[src/rtl/dmem_arbiter.sv]
// ---------------------------------------------------------------------------
// dmem_arbiter
//
// Shares one data memory between two requesters. The memory has one read
// port and one write port, and its read data is registered (valid one cycle
// after the address). At most one access is accepted per cycle.
//   Port 0 : core MEM stage. It has priority.
//   Port 1 : debug/DMA master. A bounded starvation counter guarantees that
//            it makes progress.
//
// Optional build macro: DMEM_ARB_RR_EN
//   defined   -> pure round-robin between the two ports. starve_cnt and
//                STARVE_LIMIT are unused.
//   undefined -> port-0 priority with a starvation-forced grant for port 1.
//
// Ports:
//   clock, reset            : rising-edge clock; asynchronous active-high reset
//   in_reqN_valid/write     : request strobe, 1 = write / 0 = read
//   in_reqN_addr/wdata      : request address and write data
//   out_reqN_ready          : request accepted this cycle (combinational)
//   out_rspN_valid/rdata    : read response, one cycle after acceptance
//   out_mem_rd_addr         : read address to the memory
//   out_mem_wr_addr         : write address to the memory
//   out_mem_wr_word         : write data to the memory
//   out_mem_write_en        : write strobe to the memory
//   in_mem_rd_word          : memory read data (registered inside the memory)
// ---------------------------------------------------------------------------
module dmem_arbiter #(
    parameter int ADDR_WIDTH   = 12,
    parameter int WORD_WIDTH   = 16,
    parameter int STARVE_LIMIT = 4
) (
    input  logic                  clock,
    input  logic                  reset,
    input  logic                  in_req0_valid,
    input  logic                  in_req0_write,
    input  logic [ADDR_WIDTH-1:0] in_req0_addr,
    input  logic [WORD_WIDTH-1:0] in_req0_wdata,
    output logic                  out_req0_ready,
    output logic                  out_rsp0_valid,
    output logic [WORD_WIDTH-1:0] out_rsp0_rdata,
    input  logic                  in_req1_valid,
    input  logic                  in_req1_write,
    input  logic [ADDR_WIDTH-1:0] in_req1_addr,
    input  logic [WORD_WIDTH-1:0] in_req1_wdata,
    output logic                  out_req1_ready,
    output logic                  out_rsp1_valid,
    output logic [WORD_WIDTH-1:0] out_rsp1_rdata,
    output logic [ADDR_WIDTH-1:0] out_mem_rd_addr,
    output logic [ADDR_WIDTH-1:0] out_mem_wr_addr,
    output logic [WORD_WIDTH-1:0] out_mem_wr_word,
    output logic                  out_mem_write_en,
    input  logic [WORD_WIDTH-1:0] in_mem_rd_word
);

    // Grant decision for the current cycle. Grants are forced low while
    // reset is asserted, so ready and write_en read as 0 during reset.
    logic                  grant0_s;
    logic                  grant1_s;
    logic                  any_grant_s;
    logic                  sel_write_s;
    logic [ADDR_WIDTH-1:0] sel_addr_s;
    logic [WORD_WIDTH-1:0] sel_wdata_s;

    // Copies of the last granted address and data. They drive the memory
    // side in cycles with no grant.
    logic [ADDR_WIDTH-1:0] hold_addr_r;
    logic [WORD_WIDTH-1:0] hold_wdata_r;

    // Read-owner pipeline: bit 0 = port 0, bit 1 = port 1, 2'b00 = none.
    logic [1:0]            pending_r;
    logic [WORD_WIDTH-1:0] rdata0_r;
    logic [WORD_WIDTH-1:0] rdata1_r;

`ifdef DMEM_ARB_RR_EN
    // 1 = port 1 was granted most recently.
    logic last_grant_r;

    // Round-robin grant: on contention the port not granted last time wins.
    always_comb begin
        grant0_s = 1'b0;
        grant1_s = 1'b0;
        if (reset) begin
            grant0_s = 1'b0;
            grant1_s = 1'b0;
        end else if (in_req0_valid && in_req1_valid) begin
            if (last_grant_r) begin
                grant0_s = 1'b1;
                grant1_s = 1'b0;
            end else begin
                grant0_s = 1'b0;
                grant1_s = 1'b1;
            end
        end else begin
            grant0_s = in_req0_valid;
            grant1_s = in_req1_valid;
        end
    end

    // Remember which port was granted last. Hold when idle.
    always_ff @(posedge clock or posedge reset) begin
        if (reset) begin
            last_grant_r <= 1'b0;
        end else if (grant1_s) begin
            last_grant_r <= 1'b1;
        end else if (grant0_s) begin
            last_grant_r <= 1'b0;
        end else begin
            last_grant_r <= last_grant_r;
        end
    end
`else
    localparam logic [3:0] STARVE_MAX = 4'(STARVE_LIMIT);

    logic [3:0] starve_cnt_r;
    logic [3:0] starve_cnt_s;
    logic       force1_s;

    // Port 1 has waited through STARVE_LIMIT port-0 grants, so it takes
    // this cycle.
    assign force1_s = in_req1_valid && (starve_cnt_r == STARVE_MAX);

    // Priority grant: port 0 first, unless port 1 is being forced.
    always_comb begin
        grant0_s = 1'b0;
        grant1_s = 1'b0;
        if (reset) begin
            grant0_s = 1'b0;
            grant1_s = 1'b0;
        end else if (force1_s) begin
            grant0_s = 1'b0;
            grant1_s = 1'b1;
        end else if (in_req0_valid) begin
            grant0_s = 1'b1;
            grant1_s = 1'b0;
        end else begin
            grant0_s = 1'b0;
            grant1_s = in_req1_valid;
        end
    end

    // Next starve count. It counts port-0 wins while port 1 waits, and
    // saturates. Any port-1 grant or a dropped port-1 request clears it,
    // so exactly one forced grant follows each saturation.
    always_comb begin
        starve_cnt_s = starve_cnt_r;
        if (!in_req1_valid || grant1_s) begin
            starve_cnt_s = 4'd0;
        end else if (grant0_s && (starve_cnt_r != STARVE_MAX)) begin
            starve_cnt_s = starve_cnt_r + 4'd1;
        end else begin
            starve_cnt_s = starve_cnt_r;
        end
    end

    // Starvation counter register.
    always_ff @(posedge clock or posedge reset) begin
        if (reset) begin
            starve_cnt_r <= 4'd0;
        end else begin
            starve_cnt_r <= starve_cnt_s;
        end
    end
`endif

    // Mux the granted request. Port 1 is selected only when it holds the grant.
    assign any_grant_s = grant0_s | grant1_s;
    assign sel_write_s = grant1_s ? in_req1_write : in_req0_write;
    assign sel_addr_s  = grant1_s ? in_req1_addr  : in_req0_addr;
    assign sel_wdata_s = grant1_s ? in_req1_wdata : in_req0_wdata;

    assign out_req0_ready   = grant0_s;
    assign out_req1_ready   = grant1_s;
    assign out_mem_rd_addr  = any_grant_s ? sel_addr_s  : hold_addr_r;
    assign out_mem_wr_addr  = any_grant_s ? sel_addr_s  : hold_addr_r;
    assign out_mem_wr_word  = any_grant_s ? sel_wdata_s : hold_wdata_r;
    assign out_mem_write_en = any_grant_s & sel_write_s;

    // Capture the granted address and data. They stay on the memory side while idle.
    always_ff @(posedge clock or posedge reset) begin
        if (reset) begin
            hold_addr_r  <= {ADDR_WIDTH{1'b0}};
            hold_wdata_r <= {WORD_WIDTH{1'b0}};
        end else if (any_grant_s) begin
            hold_addr_r  <= sel_addr_s;
            hold_wdata_r <= sel_wdata_s;
        end else begin
            hold_addr_r  <= hold_addr_r;
            hold_wdata_r <= hold_wdata_r;
        end
    end

    // Track the owner of an accepted read so its data goes back next cycle.
    // A new owner loads every cycle, so back-to-back reads pipeline.
    always_ff @(posedge clock or posedge reset) begin
        if (reset) begin
            pending_r <= 2'b00;
        end else begin
            pending_r <= {grant1_s & ~in_req1_write, grant0_s & ~in_req0_write};
        end
    end

    // Keep each port's last returned word, so a non-owner's rdata stays stable.
    always_ff @(posedge clock or posedge reset) begin
        if (reset) begin
            rdata0_r <= {WORD_WIDTH{1'b0}};
            rdata1_r <= {WORD_WIDTH{1'b0}};
        end else begin
            rdata0_r <= pending_r[0] ? in_mem_rd_word : rdata0_r;
            rdata1_r <= pending_r[1] ? in_mem_rd_word : rdata1_r;
        end
    end

    // Memory output is already registered, so the owner sees it directly.
    assign out_rsp0_valid = pending_r[0];
    assign out_rsp1_valid = pending_r[1];
    assign out_rsp0_rdata = pending_r[0] ? in_mem_rd_word : rdata0_r;
    assign out_rsp1_rdata = pending_r[1] ? in_mem_rd_word : rdata1_r;

endmodule

[config.mk]
export PLATFORM = asap7
export DESIGN_NAME = dmem_arbiter
export DESIGN_NICKNAME = d
export VERILOG_FILES = /design/src/rtl/dmem_arbiter.sv
export SDC_FILE = /design/constraint.sdc
export NUM_CORES = 1
export LEC_CHECK = 0
export ABC_AREA = 1
export BUFFER_PORTS_ARGS = -buffer_cell BUFx2_ASAP7_75t_R
export CORE_MARGIN = 1
export CORE_UTILIZATION = 45
export CORNER = TC
export CTS_CLUSTER_DIAMETER = 40
export CTS_CLUSTER_SIZE = 40
export DETAILED_ROUTE_END_ITERATION = 10
export PLACE_DENSITY = 0.75
export REMOVE_ABC_BUFFERS = 1
export SYNTH_ARGS = -nofsm -noshare
export SYNTH_HDL_FRONTEND = slang
export SYNTH_SLANG_ARGS = --single-unit
[constraint.sdc]
# times in ps, capacitances in fF
create_clock -name clock -period 340 [get_ports clock]
set_input_delay 34 -clock clock [delete_from_list [all_inputs] [get_ports clock]]
set_output_delay 34 -clock clock [all_outputs]
set_load 3 [all_outputs]
==> After elaboration in Yosys (flattened, before gate mapping) <==
Cells that the tools add are included.
{ "classes": {"n_eq_ne": 2, "reduce_logical": 5, "n_mux": 15, "add_sub_neg": 1, "bitwise": 6} }
{ "op_table": {"columns": ["cell", "n"], "rows": [
  ["$mux W16", 4],
  ["$mux W12", 2],
  ["$mux W4", 2],
  ["$mux W1", 7],
  ["$add A4 B1 Y4 const B", 1],
  ["$eq A4 B3 Y1 const B", 1],
  ["$ne A4 B3 Y1 const B", 1],
  ["$and A1 B1 Y1", 3],
  ["$logic_and A1 B1 Y1", 2],
  ["$not A1 Y1", 2],
  ["$reduce_bool A2 Y1", 1],
  ["$logic_not A1 Y1", 1],
  ["$logic_or A1 B1 Y1", 1],
  ["$or A1 B1 Y1", 1]
]} }
{ "word_totals": {"wordCells": 35, "inputBits": 78, "regBits": 66, "output_inout_bits": 77} }

==> Longest topological paths before layout <==
Gate-level depths: netlist (run 1).
{ "logic_depth": {"word_depth": 7, "depth_mapped": 8, "mapped_depth_nobuf": 6} }

==> Least setup slack after synthesis (run 1) <==
No wires, ideal clock.
{ "synth_path": {"path_type": "input-to-output", "from": "input reset", "to": "output out_mem_wr_addr[10]", "path_stages": 7, "path_slack_ps": 38.1, "required_ps": 306.0, "path_buffers": 2, "arrival_time_ps": 267.9, "cell_sequence": "INVx3 NAND2x2 AOI21x1 BUFx4f AOI21x1 AOI21x1 BUFx2"} }
{ "synth_via": {"elab_chain_len": 3, "elab_cells_between_ends": 5, "classes_between": "mux: 4; bitwise: 1"} }
{ "synth_lines": {"columns": ["element", "line", "source"], "rows": [
  ["start, declared", "34", "input logic reset,"],
  ["$mux W1", "127", "if (reset) begin"],
  ["$mux W12 / $or A1 B1 Y1 (equally long branches)", "169, 167", null],
  ["$mux W12 *", null, null],
  ["end, declared", "50", "output logic [ADDR_WIDTH-1:0] out_mem_wr_addr,"]
]} }
Mark *: on every way between the ends. The rest lies on a longest branch, timed or not.

==> Worst setup path in the final report (run 1) <==
{ "layout_path": {"from": "register starve_cnt_r[3]", "to": "output out_mem_rd_addr[1]"} }
{ "layout_via": {"elab_chain_len": 6, "elab_cells_between_ends": 9, "classes_between": "eq/ne: 1; mux: 6; bitwise: 1; reduce/logical: 1"} }
{ "layout_lines": {"columns": ["element", "line", "source"], "rows": [
  ["start, declared", "115", "logic [3:0] starve_cnt_r;"],
  ["start signal, assigned", "161", "starve_cnt_r <= starve_cnt_s;"],
  ["$eq A4 B3 Y1 *", "121", "assign force1_s = in_req1_valid && (starve_cnt_r == STARVE_MAX);"],
  ["$logic_and A1 B1 Y1 *", "121", null],
  ["$mux W1", "130", "end else if (force1_s) begin"],
  ["$mux W1", "127", null],
  ["$mux W12 / $or A1 B1 Y1 (equally long branches)", "169, 167", null],
  ["$mux W12 *", null, null],
  ["end, declared", "49", "output logic [ADDR_WIDTH-1:0] out_mem_rd_addr,"]
]} }
Marks and branches as above.

==> flow_summary.yaml, run 1 <==
detailed_routing:
  route.antenna.remaining_nets: 0
  vias: 4052
  drtIter0Drc: 99
  drc_errors: 0
  wl_per_cell_um: 1.673
  totalWireLength_um: 1139
  vias_per_cell: 5.950
  first_pass_iters: 2
cts:
  number_of_buffers_between_clock_root_and_the_deepest_sink: 2
  h-tree-depth: 3
  cts_tree: "done"
  clkSlewWorstSetupHoldPaths_ps: 31
  numCtsBuffers: 9
  clk_latency_ps: 61
  cts-root-buf: "BUFx2_ASAP7_75t_R"
  cts.sink_count: 66
floorplan:
  die_area_um2: 156.0
  floorplan_die_width_um: 12.49
  placementRows: 38
  initial_utilization_pct: 46.32
  core_area_um2: 106.9
  die-height_um: 12.49
  pin_count: 155
sta:
  final_hold_viol_count: 0
  layout_worst_path_cycle_share_pct: 97.37
  rsz0062_at_grt: "true"
  postLayoutSetupSlackWorst_ps: 8.949
  slew_headroom_pct: 38.77
  final.setup_skew_ps: 4.584
  max_slew_violations: 0
  max_freq_mhz: 3021
  tightest_slew_ps: 195.9
  layout_min_cycle_time_ps: 331.1
  finalSetupViolations: 0
cells_and_area:
  layout.core_utilization_pct: 66.87
  flow.area_growth_from_synthesis_pct: 44.36
  layout.area.seq_um2: 25.02
  insertedDiodeCount: 0
  fin_nets: 679
  drive_gt1_share_pct: 49.75
  layout.filler_cells: 581
  multi_input_area_um2: 20.83
min_path:
  hold_path_class: "in2reg"
  end_point_of_the_worst_hold_path: "starve_cnt_r[1]$_DFFE_PP0P_"
  holdPathStages: 3
  min_from: "in_req1_valid"
synthesis:
  post-synth-top-count-cell: "DFFASRHQNx1_ASAP7_75t_R"
  synth-compound-area-share_pct: 26.79
  post_synth_inst_count: 312
  synthDominantAreaCellType: "DFFASRHQNx1_ASAP7_75t_R"
  asyncSetResetFlopFracSynth_pct: 100.0
  synth.top_cell.area_share_pct: 50.52
  synth_top_flop_cell: "DFFASRHQNx1_ASAP7_75t_R"
  synth_cell_types: 22
  yosys.area_share.xor_xnor_pct: 0.6476
  post_synth_most_frequent_cells: "66 x DFFASRHQNx1_ASAP7_75t_R, 60 x AOI21x1_ASAP7_75t_R, 40 x NOR2x1_ASAP7_75t_R, 32 x AO21x1_ASAP7_75t_R, 31 x AND2x2_ASAP7_75t_R"
  mean_cell_area_of_the_mapped_netlist_um2: 0.1587
  synth_area_um2: 49.53
  main_combinational_cell_family_by_area_after_synthesis: "compound AO/OA/AOI/OAI gates"
  synth_simple_gate_area_share_pct: 14.63
  synth-warning-count: 1
  synth_top_area_cells: "DFFASRHQNx1_ASAP7_75t_R 51%, AOI21x1_ASAP7_75t_R 14%, NOR2x1_ASAP7_75t_R 7.1%"
  share_of_synthesized_cell_area_in_full_adder_half_adder_and_majority_cells_pct: 0
  synth.ff_latch_count: 66
  seq_area_frac_synth_pct: 50.52
global_route:
  groute.layer.m2.usage_pct: 19.59
  global_route.usage.m4_pct: 5.969
  groute.layer.m3.usage_pct: 17.66
  grt_pass1_vias: 4054
  grt_busiest_layer: "M2"
  grt_first_pass_wirelength_um: 1872
  grt_start_max_net_pins: 67
  grtUsageTotal_pct: 9.386
  overall_overflow_remaining_after_global_route: 0
critical_path:
  worst_path_most_repeated_cell: "AOI21x1_ASAP7_75t_R"
  worst_r2r_endpoint: "hold_addr_r[2]$_DFF_PP0_"
  arrival_ps: 297
  path_delay_family: "buffers and inverters"
  worst_r2r_path_depth: 7
  slowest_library_cell_on_the_worst_path: "DFFASRHQNx1_ASAP7_75t_R"
  crit_path_cell_trace: "INVx1 > NOR2x1 > AOI21x1 > BUFx10 > OAI21x1 > AOI21x1 > BUFx2"
  timing.critical_path.required_ps: 306
  path_max_fanout: 15
  startpoint_kind_of_the_worst_setup_timing_path: "flop"
  rrSetupSlack_ps: 93
  critical_path.startpoint: "starve_cnt_r[3]$_DFFE_PP0P_"
  cpPeakStageDelay_ps: 66
  endpoint_kind: "output port"
  crit_buf_inv: 3
  rr_startpoint: "starve_cnt_r[3]$_DFFE_PP0P_"
  path_class: "reg2out"
place:
  buffer_ports.inserted: 154
  gp_congestion: 0.5667
  post-dp-hpwl_um: 795
  pre_cts_ws_ps: 53.29
power:
  cellLeakagePower_nw: 48.13
  ir_worst_vdd_v: 0.004024
  cellPowerDensity_mw_per_mm2: 9338
  finalPower_uw: 667.7
outcome:
  run_status: "finished clean"
flow_run:
  max-cap-violations: 0
## tightest hold or removal path: stages
cell	delay, ps
BUFx2_ASAP7_75t_R	21
AOI21x1_ASAP7_75t_R	19
NOR2x1_ASAP7_75t_R	12
## logic make-up (layout without fill, tap and decap cells)
logic type             after synthesis  in the layout
AND/OR/NAND/NOR                     79             79
flip-flops                          66             66
XOR/XNOR                             2              2
buffers and inverters               42            270
other                                1             66
AO/OA/AOI/OAI                      122            122
## per-layer routing
metal / up-vias / wire [um]
M1: 1532 / -
M2: 2131 / 378
M3: 322 / 513
M4: 67 / 188
M5: 0 / 57
M6: 0 / 0
M7: - / 0
## flip-flops by register name, summed over array words and instances (netlist names)
name / count
starve_cnt_r: 4
hold_wdata_r: 16
hold_addr_r: 12
pending_r: 2
rdata1_r: 16
rdata0_r: 16
## area by class of cell
class / count / share of cell area [%]
flip-flops and latches: 66 / 34.99
repair buffers: 246 / 25.96
clock buffers: 14 / 2.039
clock inverters: 1 / 0.1020
inverters: 9 / 0.6321
well taps: 76 / 3.100
tie cells: 66 / 4.038
multi-input cells: 203 / 29.14
## power breakdown
part / total (mW) / internal [mW] / switching [mW]
Sequential: 0.250 / 0.236 / 0.0144
Combinational: 0.269 / 0.125 / 0.145
Clock: 0.148 / 0.0720 / 0.0757
## cell usage in the layout, fill, tap and decap left out, types with 6 or more instances in the layout
master	instances
BUFx2_ASAP7_75t_R	235
DFFASRHQNx1_ASAP7_75t_R	66
TIEHIx1_ASAP7_75t_R	66
AOI21x1_ASAP7_75t_R	60
NOR2x1_ASAP7_75t_R	40
AO21x1_ASAP7_75t_R	32
AND2x2_ASAP7_75t_R	31
OAI21x1_ASAP7_75t_R	28
BUFx3_ASAP7_75t_R	16
INVx1_ASAP7_75t_R	6
## per-stage QoR
step	area [um^2]	std cells	setup TNS, ps	hold WS, ps
after floorplan	49.19	344	-9052	37.16
after global placement	63.54	583	0	55.37
after detailed placement	63.54	583	0	55.51
after CTS	71.18	679	0	4.773
after global routing	71.50	681	-153.7	1.877
final	71.50	681	0	8.041
## how the worst max path moves through the flow
| stage | depth (start not counted) | slack (ps) | endpoint |
|---|---|---|---|
| floorplan | 5 | -139 | out_mem_write_en |
| global placement | 7 | 60 | out_mem_rd_addr[10] |
| detailed placement | 7 | 53 | out_mem_rd_addr[0] |
| CTS | 7 | 1 | out_mem_wr_addr[10] |
| global route | 8 | -8 | out_mem_wr_addr[4] |
| finish | 7 | 9 | out_mem_rd_addr[1] |
## what timing repair did
item / 4_1_cts / 5_1_grt
pin swaps: 1 / 0
resized for setup: 5 / 9
endpoints found under the hold margin: 62 / 0
setup buffers: 5 / 2
endpoints found under the setup margin: 40 / 40
cloned: 1 / 0
hold buffers: 75 / 0
No activity file was read; power rests on OpenSTA's default activity.
==> run 2: changes to the inputs <==
CORE_MARGIN = 1.2   (was 1)
==> flow_summary.yaml, run 2 (synthesized netlist as in run 1, its figures left out) <==
outcome:
  run_status: "finished clean"
cells_and_area:
  fin_nets: 725
  reg.largest.list: "hold_wdata_r: 16 flops, rdata0_r: 16 flops, rdata1_r: 16 flops"
  drive_gt1_share_pct: 53.37
  flow.area_growth_from_synthesis_pct: 52.46
  multi_input_area_um2: 20.83
  fin_area_um2: 75.51
  mostFrequentLayoutCell: "BUFx2_ASAP7_75t_R"
  layout.filler_cells: 491
  layout.area.seq_um2: 25.02
  leading_cell_types_in_the_layout_fill_and_taps_excluded: "243 x BUFx2_ASAP7_75t_R, 66 x DFFASRHQNx1_ASAP7_75t_R, 66 x TIEHIx1_ASAP7_75t_R, 60 x AOI21x1_ASAP7_75t_R, 52 x BUFx3_ASAP7_75t_R"
  insertedDiodeCount: 0
floorplan:
  pin_count: 155
  core_area_um2: 106.9
  placementRows: 38
  floorplan_die_width_um: 12.89
  initial_utilization_pct: 46.32
  die_area_um2: 166.2
  die-height_um: 12.89
detailed_routing:
  totalWireLength_um: 1305
  first_pass_iters: 3
  vias_per_cell: 6.000
  m4_wirelength_um: 203
  drc_errors: 0
  m3WireLength_um: 620
  wl_per_cell_um: 1.793
  wl_m2_um: 427
  drtIter0Drc: 54
  vias: 4368
  route.antenna.remaining_nets: 0
critical_path:
  path_max_fanout: 15
  crit_cells: 8
  cpPeakStageDelay_ps: 68
  endpoint_kind: "output port"
  worst_path_most_repeated_cell: "AOI21x1_ASAP7_75t_R"
  slowest_library_cell_on_the_worst_path: "DFFASRHQNx1_ASAP7_75t_R"
  crit_buf_inv: 3
  path_delay_family: "buffers and inverters"
  worst_r2r_path_depth: 8
  rrSetupSlack_ps: 91
  timing.critical_path.required_ps: 306
  path_class: "reg2out"
  arrival_ps: 303
  crit_path_cell_trace: "INVx1 > NOR2x1 > NAND2x1 > AOI21x1 > BUFx6f > AOI21x1 > AOI21x1 > BUFx3"
  startpoint_kind_of_the_worst_setup_timing_path: "flop"
cts:
  number_of_buffers_between_clock_root_and_the_deepest_sink: 2
  numCtsBuffers: 9
  cts-root-buf: "BUFx2_ASAP7_75t_R"
  clkSlewWorstSetupHoldPaths_ps: 38
  h-tree-depth: 3
  cts_tree: "done"
  clk_latency_ps: 64
  cts.sink_count: 66
power:
  power.sequential.fraction_pct: 36.0
  finalPower_uw: 695.7
  pwr-share-comb_pct: 41.4
  power.switching_fraction_pct: 36.59
  clock_power_share_pct: 22.6
  cellPowerDensity_mw_per_mm2: 9213
  power_switching_uw: 254.5
  cellInternalPower_uw: 441.1
  cellLeakagePower_nw: 52.84
  ir_worst_vdd_v: 0.004483
place:
  buffer_ports.inserted: 154
  post-dp-hpwl_um: 847.8
  gp_congestion: 0.5428
  pre_cts_ws_ps: 50.45
  placed_cell_area_um2: 63.74
sta:
  final.setup_skew_ps: 6.536
  layout_worst_path_cycle_share_pct: 99.01
  max_freq_mhz: 2971
  postLayoutSetupSlackWorst_ps: 3.374
  slew_headroom_pct: 38.89
  final_hold_viol_count: 0
  layout_min_cycle_time_ps: 336.6
  tightest_slew_ps: 195.6
  rsz0062_at_grt: "true"
  max_slew_violations: 0
  finalSetupViolations: 0
min_path:
  hold_path_class: "in2reg"
  holdPathStages: 4
global_route:
  grt_first_pass_wirelength_um: 2015
  grtUsageTotal_pct: 9.337
  grt_start_max_net_pins: 67
  overall_overflow_remaining_after_global_route: 0
  grt_pass1_vias: 4113
flow_run:
  max-cap-violations: 0
-- run 2: cell count changes in the layout (fill, tap and decap cells not counted), sizes merged --
cell,before,now
BUF,260,304
INV,10,13
-- run 2: final timing paths --
path                                             start                         to
setup / recovery           starve_cnt_r[3]$_DFFE_PP0P_         out_mem_wr_addr[3]
hold / removal                        in_req1_wdata[1]  hold_wdata_r[1]$_DFF_PP0_
setup reg to reg           starve_cnt_r[3]$_DFFE_PP0P_  hold_addr_r[11]$_DFF_PP0_
hold reg to reg                 rdata0_r[15]$_DFF_PP0_     rdata0_r[15]$_DFF_PP0_
max in group asynchronous                        reset      rdata0_r[6]$_DFF_PP0_
min in group asynchronous                        reset      rdata0_r[5]$_DFF_PP0_
-- run 2: cell type report --
class                   count  area share (%)
flip-flops and latches     66           33.13
repair buffers            292           29.77
multi-input cells         203           27.59
tie cells                  66           3.823
well taps                  76           2.935
clock buffers              12           1.641
inverters                   9          0.5986
clock inverters             4          0.5020
-- run 2: repair_timing --
item / CTS / global route
hold buffers: 102 / 19
setup endpoints to repair: 41 / 41
resized for setup: 8 / 39
pin swaps: 1 / 0
hold endpoints to repair: 62 / 26
setup buffers: 4 / 3
-- run 2: stage by stage --
stage | utilization, % | TNS, ps | instances | hold slack, ps
after detailed placement | 59.61 | 0 | 584 | 57.20
after global placement | 59.61 | 0 | 584 | 56.64
final | 70.62 | 0 | 728 | 4.288
after CTS | 68.54 | -3.453 | 706 | 1.027
after floorplan | - | -9052 | 344 | 37.16
after global routing | 70.62 | -356.7 | 728 | -0.8662
-- run 2: tightest hold or removal path: stages --
cell,delay (ps)
BUFx2_ASAP7_75t_R,16
AOI21x1_ASAP7_75t_R,11
AOI21x1_ASAP7_75t_R,11
BUFx2_ASAP7_75t_R,18
-- run 2: power by group through the flow --
stage / Clock (mW) / Sequential [mW] / Combinational [mW]
2_1_floorplan: 0 / 0.257 / 0.158
3_3_place_gp: 0 / 0.258 / 0.236
3_5_place_dp: 0 / 0.259 / 0.238
4_1_cts: 0.158 / 0.251 / 0.274
5_1_grt: 0.167 / 0.252 / 0.301
6_report: 0.157 / 0.250 / 0.288
-- run 2: routing by layer --
| layer | up-vias | track usage (%) | part of all wire, % |
|---|---|---|---|
| M4 | 66 | 6.275 | 16 |
| M1 | 1625 | - | - |
| M5 | 0 | 3.331 | 4.1 |
| M6 | 0 | 0 | 0 |
| M3 | 340 | 17.60 | 48 |
| M2 | 2337 | 19.06 | 33 |
| M7 | - | 0 | 0 |
==> run 3: changes to the inputs <==
CORE_ASPECT_RATIO = 1.5   (was not set)
CTS_CLUSTER_SIZE = 24   (was 40)
==> flow_summary.yaml, run 3 (synthesized netlist as in run 1, its figures left out) <==
outcome:
  run_status: "finished clean"
sta:
  layout_min_cycle_time_ps: 329.7
  max_slew_violations: 0
  slew_headroom_pct: 31.04
  rsz0062_at_grt: "true"
  final_hold_viol_count: 0
  tightest_slew_ps: 220.7
  layout_worst_path_cycle_share_pct: 96.96
  max_freq_mhz: 3033
  finalSetupViolations: 0
  final.setup_skew_ps: 3.857
critical_path:
  endpoint_kind: "output port"
  path_max_fanout: 11
  startpoint_kind_of_the_worst_setup_timing_path: "flop"
  timing.critical_path.required_ps: 306
  path_class: "reg2out"
  arrival_ps: 296
global_route:
  grt_first_pass_wirelength_um: 1944
  grt_start_max_net_pins: 67
  overall_overflow_remaining_after_global_route: 0
  grt_pass1_vias: 4031
  global_route.usage.m4_pct: 4.036
  grtUsageTotal_pct: 9.028
  groute.layer.m3.usage_pct: 18.53
  grt_busiest_layer: "M3"
  groute.layer.m2.usage_pct: 17.24
cts:
  cts_tree: "done"
  cts.sink_count: 66
  h-tree-depth: 3
  clk_latency_ps: 60
  number_of_buffers_between_clock_root_and_the_deepest_sink: 2
  cts-root-buf: "BUFx4_ASAP7_75t_R"
  clkSlewWorstSetupHoldPaths_ps: 21
  numCtsBuffers: 9
detailed_routing:
  drtIter0Drc: 59
  drc_errors: 0
  route.antenna.remaining_nets: 0
  wl_m2_um: 384
  vias: 4007
  totalWireLength_um: 1196
  vias_per_cell: 5.749
  m4_wirelength_um: 131
  m3WireLength_um: 599
  wl_per_cell_um: 1.716
  first_pass_iters: 2
floorplan:
  initial_utilization_pct: 46.04
  die-height_um: 15.25
  core_area_um2: 107.6
  pin_count: 155
  placementRows: 47
  floorplan_die_width_um: 10.97
  die_area_um2: 167.2
cells_and_area:
  drive_gt1_share_pct: 49.59
  flow.area_growth_from_synthesis_pct: 45.57
  layout.filler_cells: 580
  layout.cells.non_filler: 697
  leading_cell_types_in_the_layout_fill_and_taps_excluded: "229 x BUFx2_ASAP7_75t_R, 66 x DFFASRHQNx1_ASAP7_75t_R, 66 x TIEHIx1_ASAP7_75t_R, 60 x AOI21x1_ASAP7_75t_R, 40 x NOR2x1_ASAP7_75t_R"
  insertedDiodeCount: 0
  fin_nets: 677
  reg.largest.list: "hold_wdata_r: 16 flops, rdata0_r: 16 flops, rdata1_r: 16 flops"
  mostFrequentLayoutCell: "BUFx2_ASAP7_75t_R"
power:
  finalPower_uw: 690.2
  cellLeakagePower_nw: 48.34
  ir_worst_vdd_v: 0.002654
  cellPowerDensity_mw_per_mm2: 9573
place:
  placed_cells: 601
  post-dp-hpwl_um: 871
  gp_congestion: 0.5651
  buffer_ports.inserted: 154
min_path:
  hold_path_class: "in2reg"
flow_run:
  max-cap-violations: 0
run 3: cell count changes in the layout (fill, tap and decap cells not counted):
cell	delta
BUFx4_ASAP7_75t_R	+9
INVx5_ASAP7_75t_R	-3
BUFx8_ASAP7_75t_R	+2
BUFx5_ASAP7_75t_R	+1
BUFx4f_ASAP7_75t_R	+1
BUFx3_ASAP7_75t_R	-42
BUFx6f_ASAP7_75t_R	-3
BUFx2_ASAP7_75t_R	-14
run 3: worst max-delay path: stages, from the launching register on:
cell,delay [ps]
DFFASRHQNx1_ASAP7_75t_R,63
INVx1_ASAP7_75t_R,15
NOR2x1_ASAP7_75t_R,17
NAND2x1_ASAP7_75t_R,20
AOI21x1_ASAP7_75t_R,16
BUFx5_ASAP7_75t_R,35
AOI21x1_ASAP7_75t_R,18
AOI21x1_ASAP7_75t_R,18
BUFx2_ASAP7_75t_R,29
run 3: metal layers:
| layer | share of wire, % | vias to the layer above |
|---|---|---|
| M7 | 0 | - |
| M6 | 0 | 0 |
| M4 | 11 | 85 |
| M2 | 32 | 2110 |
| M1 | - | 1528 |
| M3 | 50 | 284 |
| M5 | 6.7 | 0 |
run 3: timing repair:
item	CTS	global route
hold buffers	74	0
gates cloned	1	0
endpoints found under the hold margin	62	0
resized for setup	6	2
setup buffers	2	4
setup endpoints to repair	41	33
pin swaps	1	0
run 3: area by class of cell:
| class | instances | area [um^2] | share of cell area [%] |
|---|---|---|---|
| Clock buffer | 14 | 1.720 | 2.386 |
| Sequential cell | 66 | 25.02 | 34.70 |
| Inverter | 9 | 0.4520 | 0.6269 |
| Tie cell | 66 | 2.887 | 4.004 |
| Tap cell | 94 | 2.741 | 3.802 |
| Clock inverter | 1 | 0.07290 | 0.1011 |
| Multi-Input combinational cell | 203 | 20.83 | 28.90 |
| Timing Repair Buffer | 244 | 18.37 | 25.48 |
run 3: path summary, 6_finish.rpt:
kind | start | endpoint | slack (ps) | cells past startpoint
max in group asynchronous | reset | rdata1_r[1]$_DFF_PP0_ | 240 | 3
max | starve_cnt_r[3]$_DFFE_PP0P_ | out_mem_rd_addr[1] | 10 | 8
min in group asynchronous | reset | pending_r[0]$_DFF_PP0_ | 33 | 3
max reg2reg | starve_cnt_r[2]$_DFFE_PP0P_ | hold_addr_r[5]$_DFF_PP0_ | 97 | 7
min reg2reg | rdata0_r[4]$_DFF_PP0_ | rdata0_r[4]$_DFF_PP0_ | 74 | 2
min | in_req1_write | pending_r[1]$_DFF_PP0_ | 5 | 3
run 3: through the flow:
stage | setup TNS [ps] | setup slack, ps | hold slack [ps] | utilization (%) | area [um^2]
finish | 0 | 10.33 | 5.362 | 67.01 | 72.10
global route | -55.66 | -5.426 | 0.6330 | 67.01 | 72.10
CTS | 0 | 4.270 | 1.812 | 66.66 | 71.72
detailed placement | 0 | 47.87 | 55.33 | 59.60 | 64.12
global placement | 0 | 55.12 | 55.73 | 59.60 | 64.12
floorplan | -9052 | -139.1 | 37.16 | - | 49.19
run 3: where the power goes:
| part | internal (mW) | leakage (nW) | switching, mW |
|---|---|---|---|
| sequential | 0.237 | 11.5 | 0.0149 |
| combinational | 0.125 | 34.6 | 0.145 |
| clock | 0.0930 | 2.24 | 0.0755 |
| total | 0.454 | 48.3 | 0.236 |
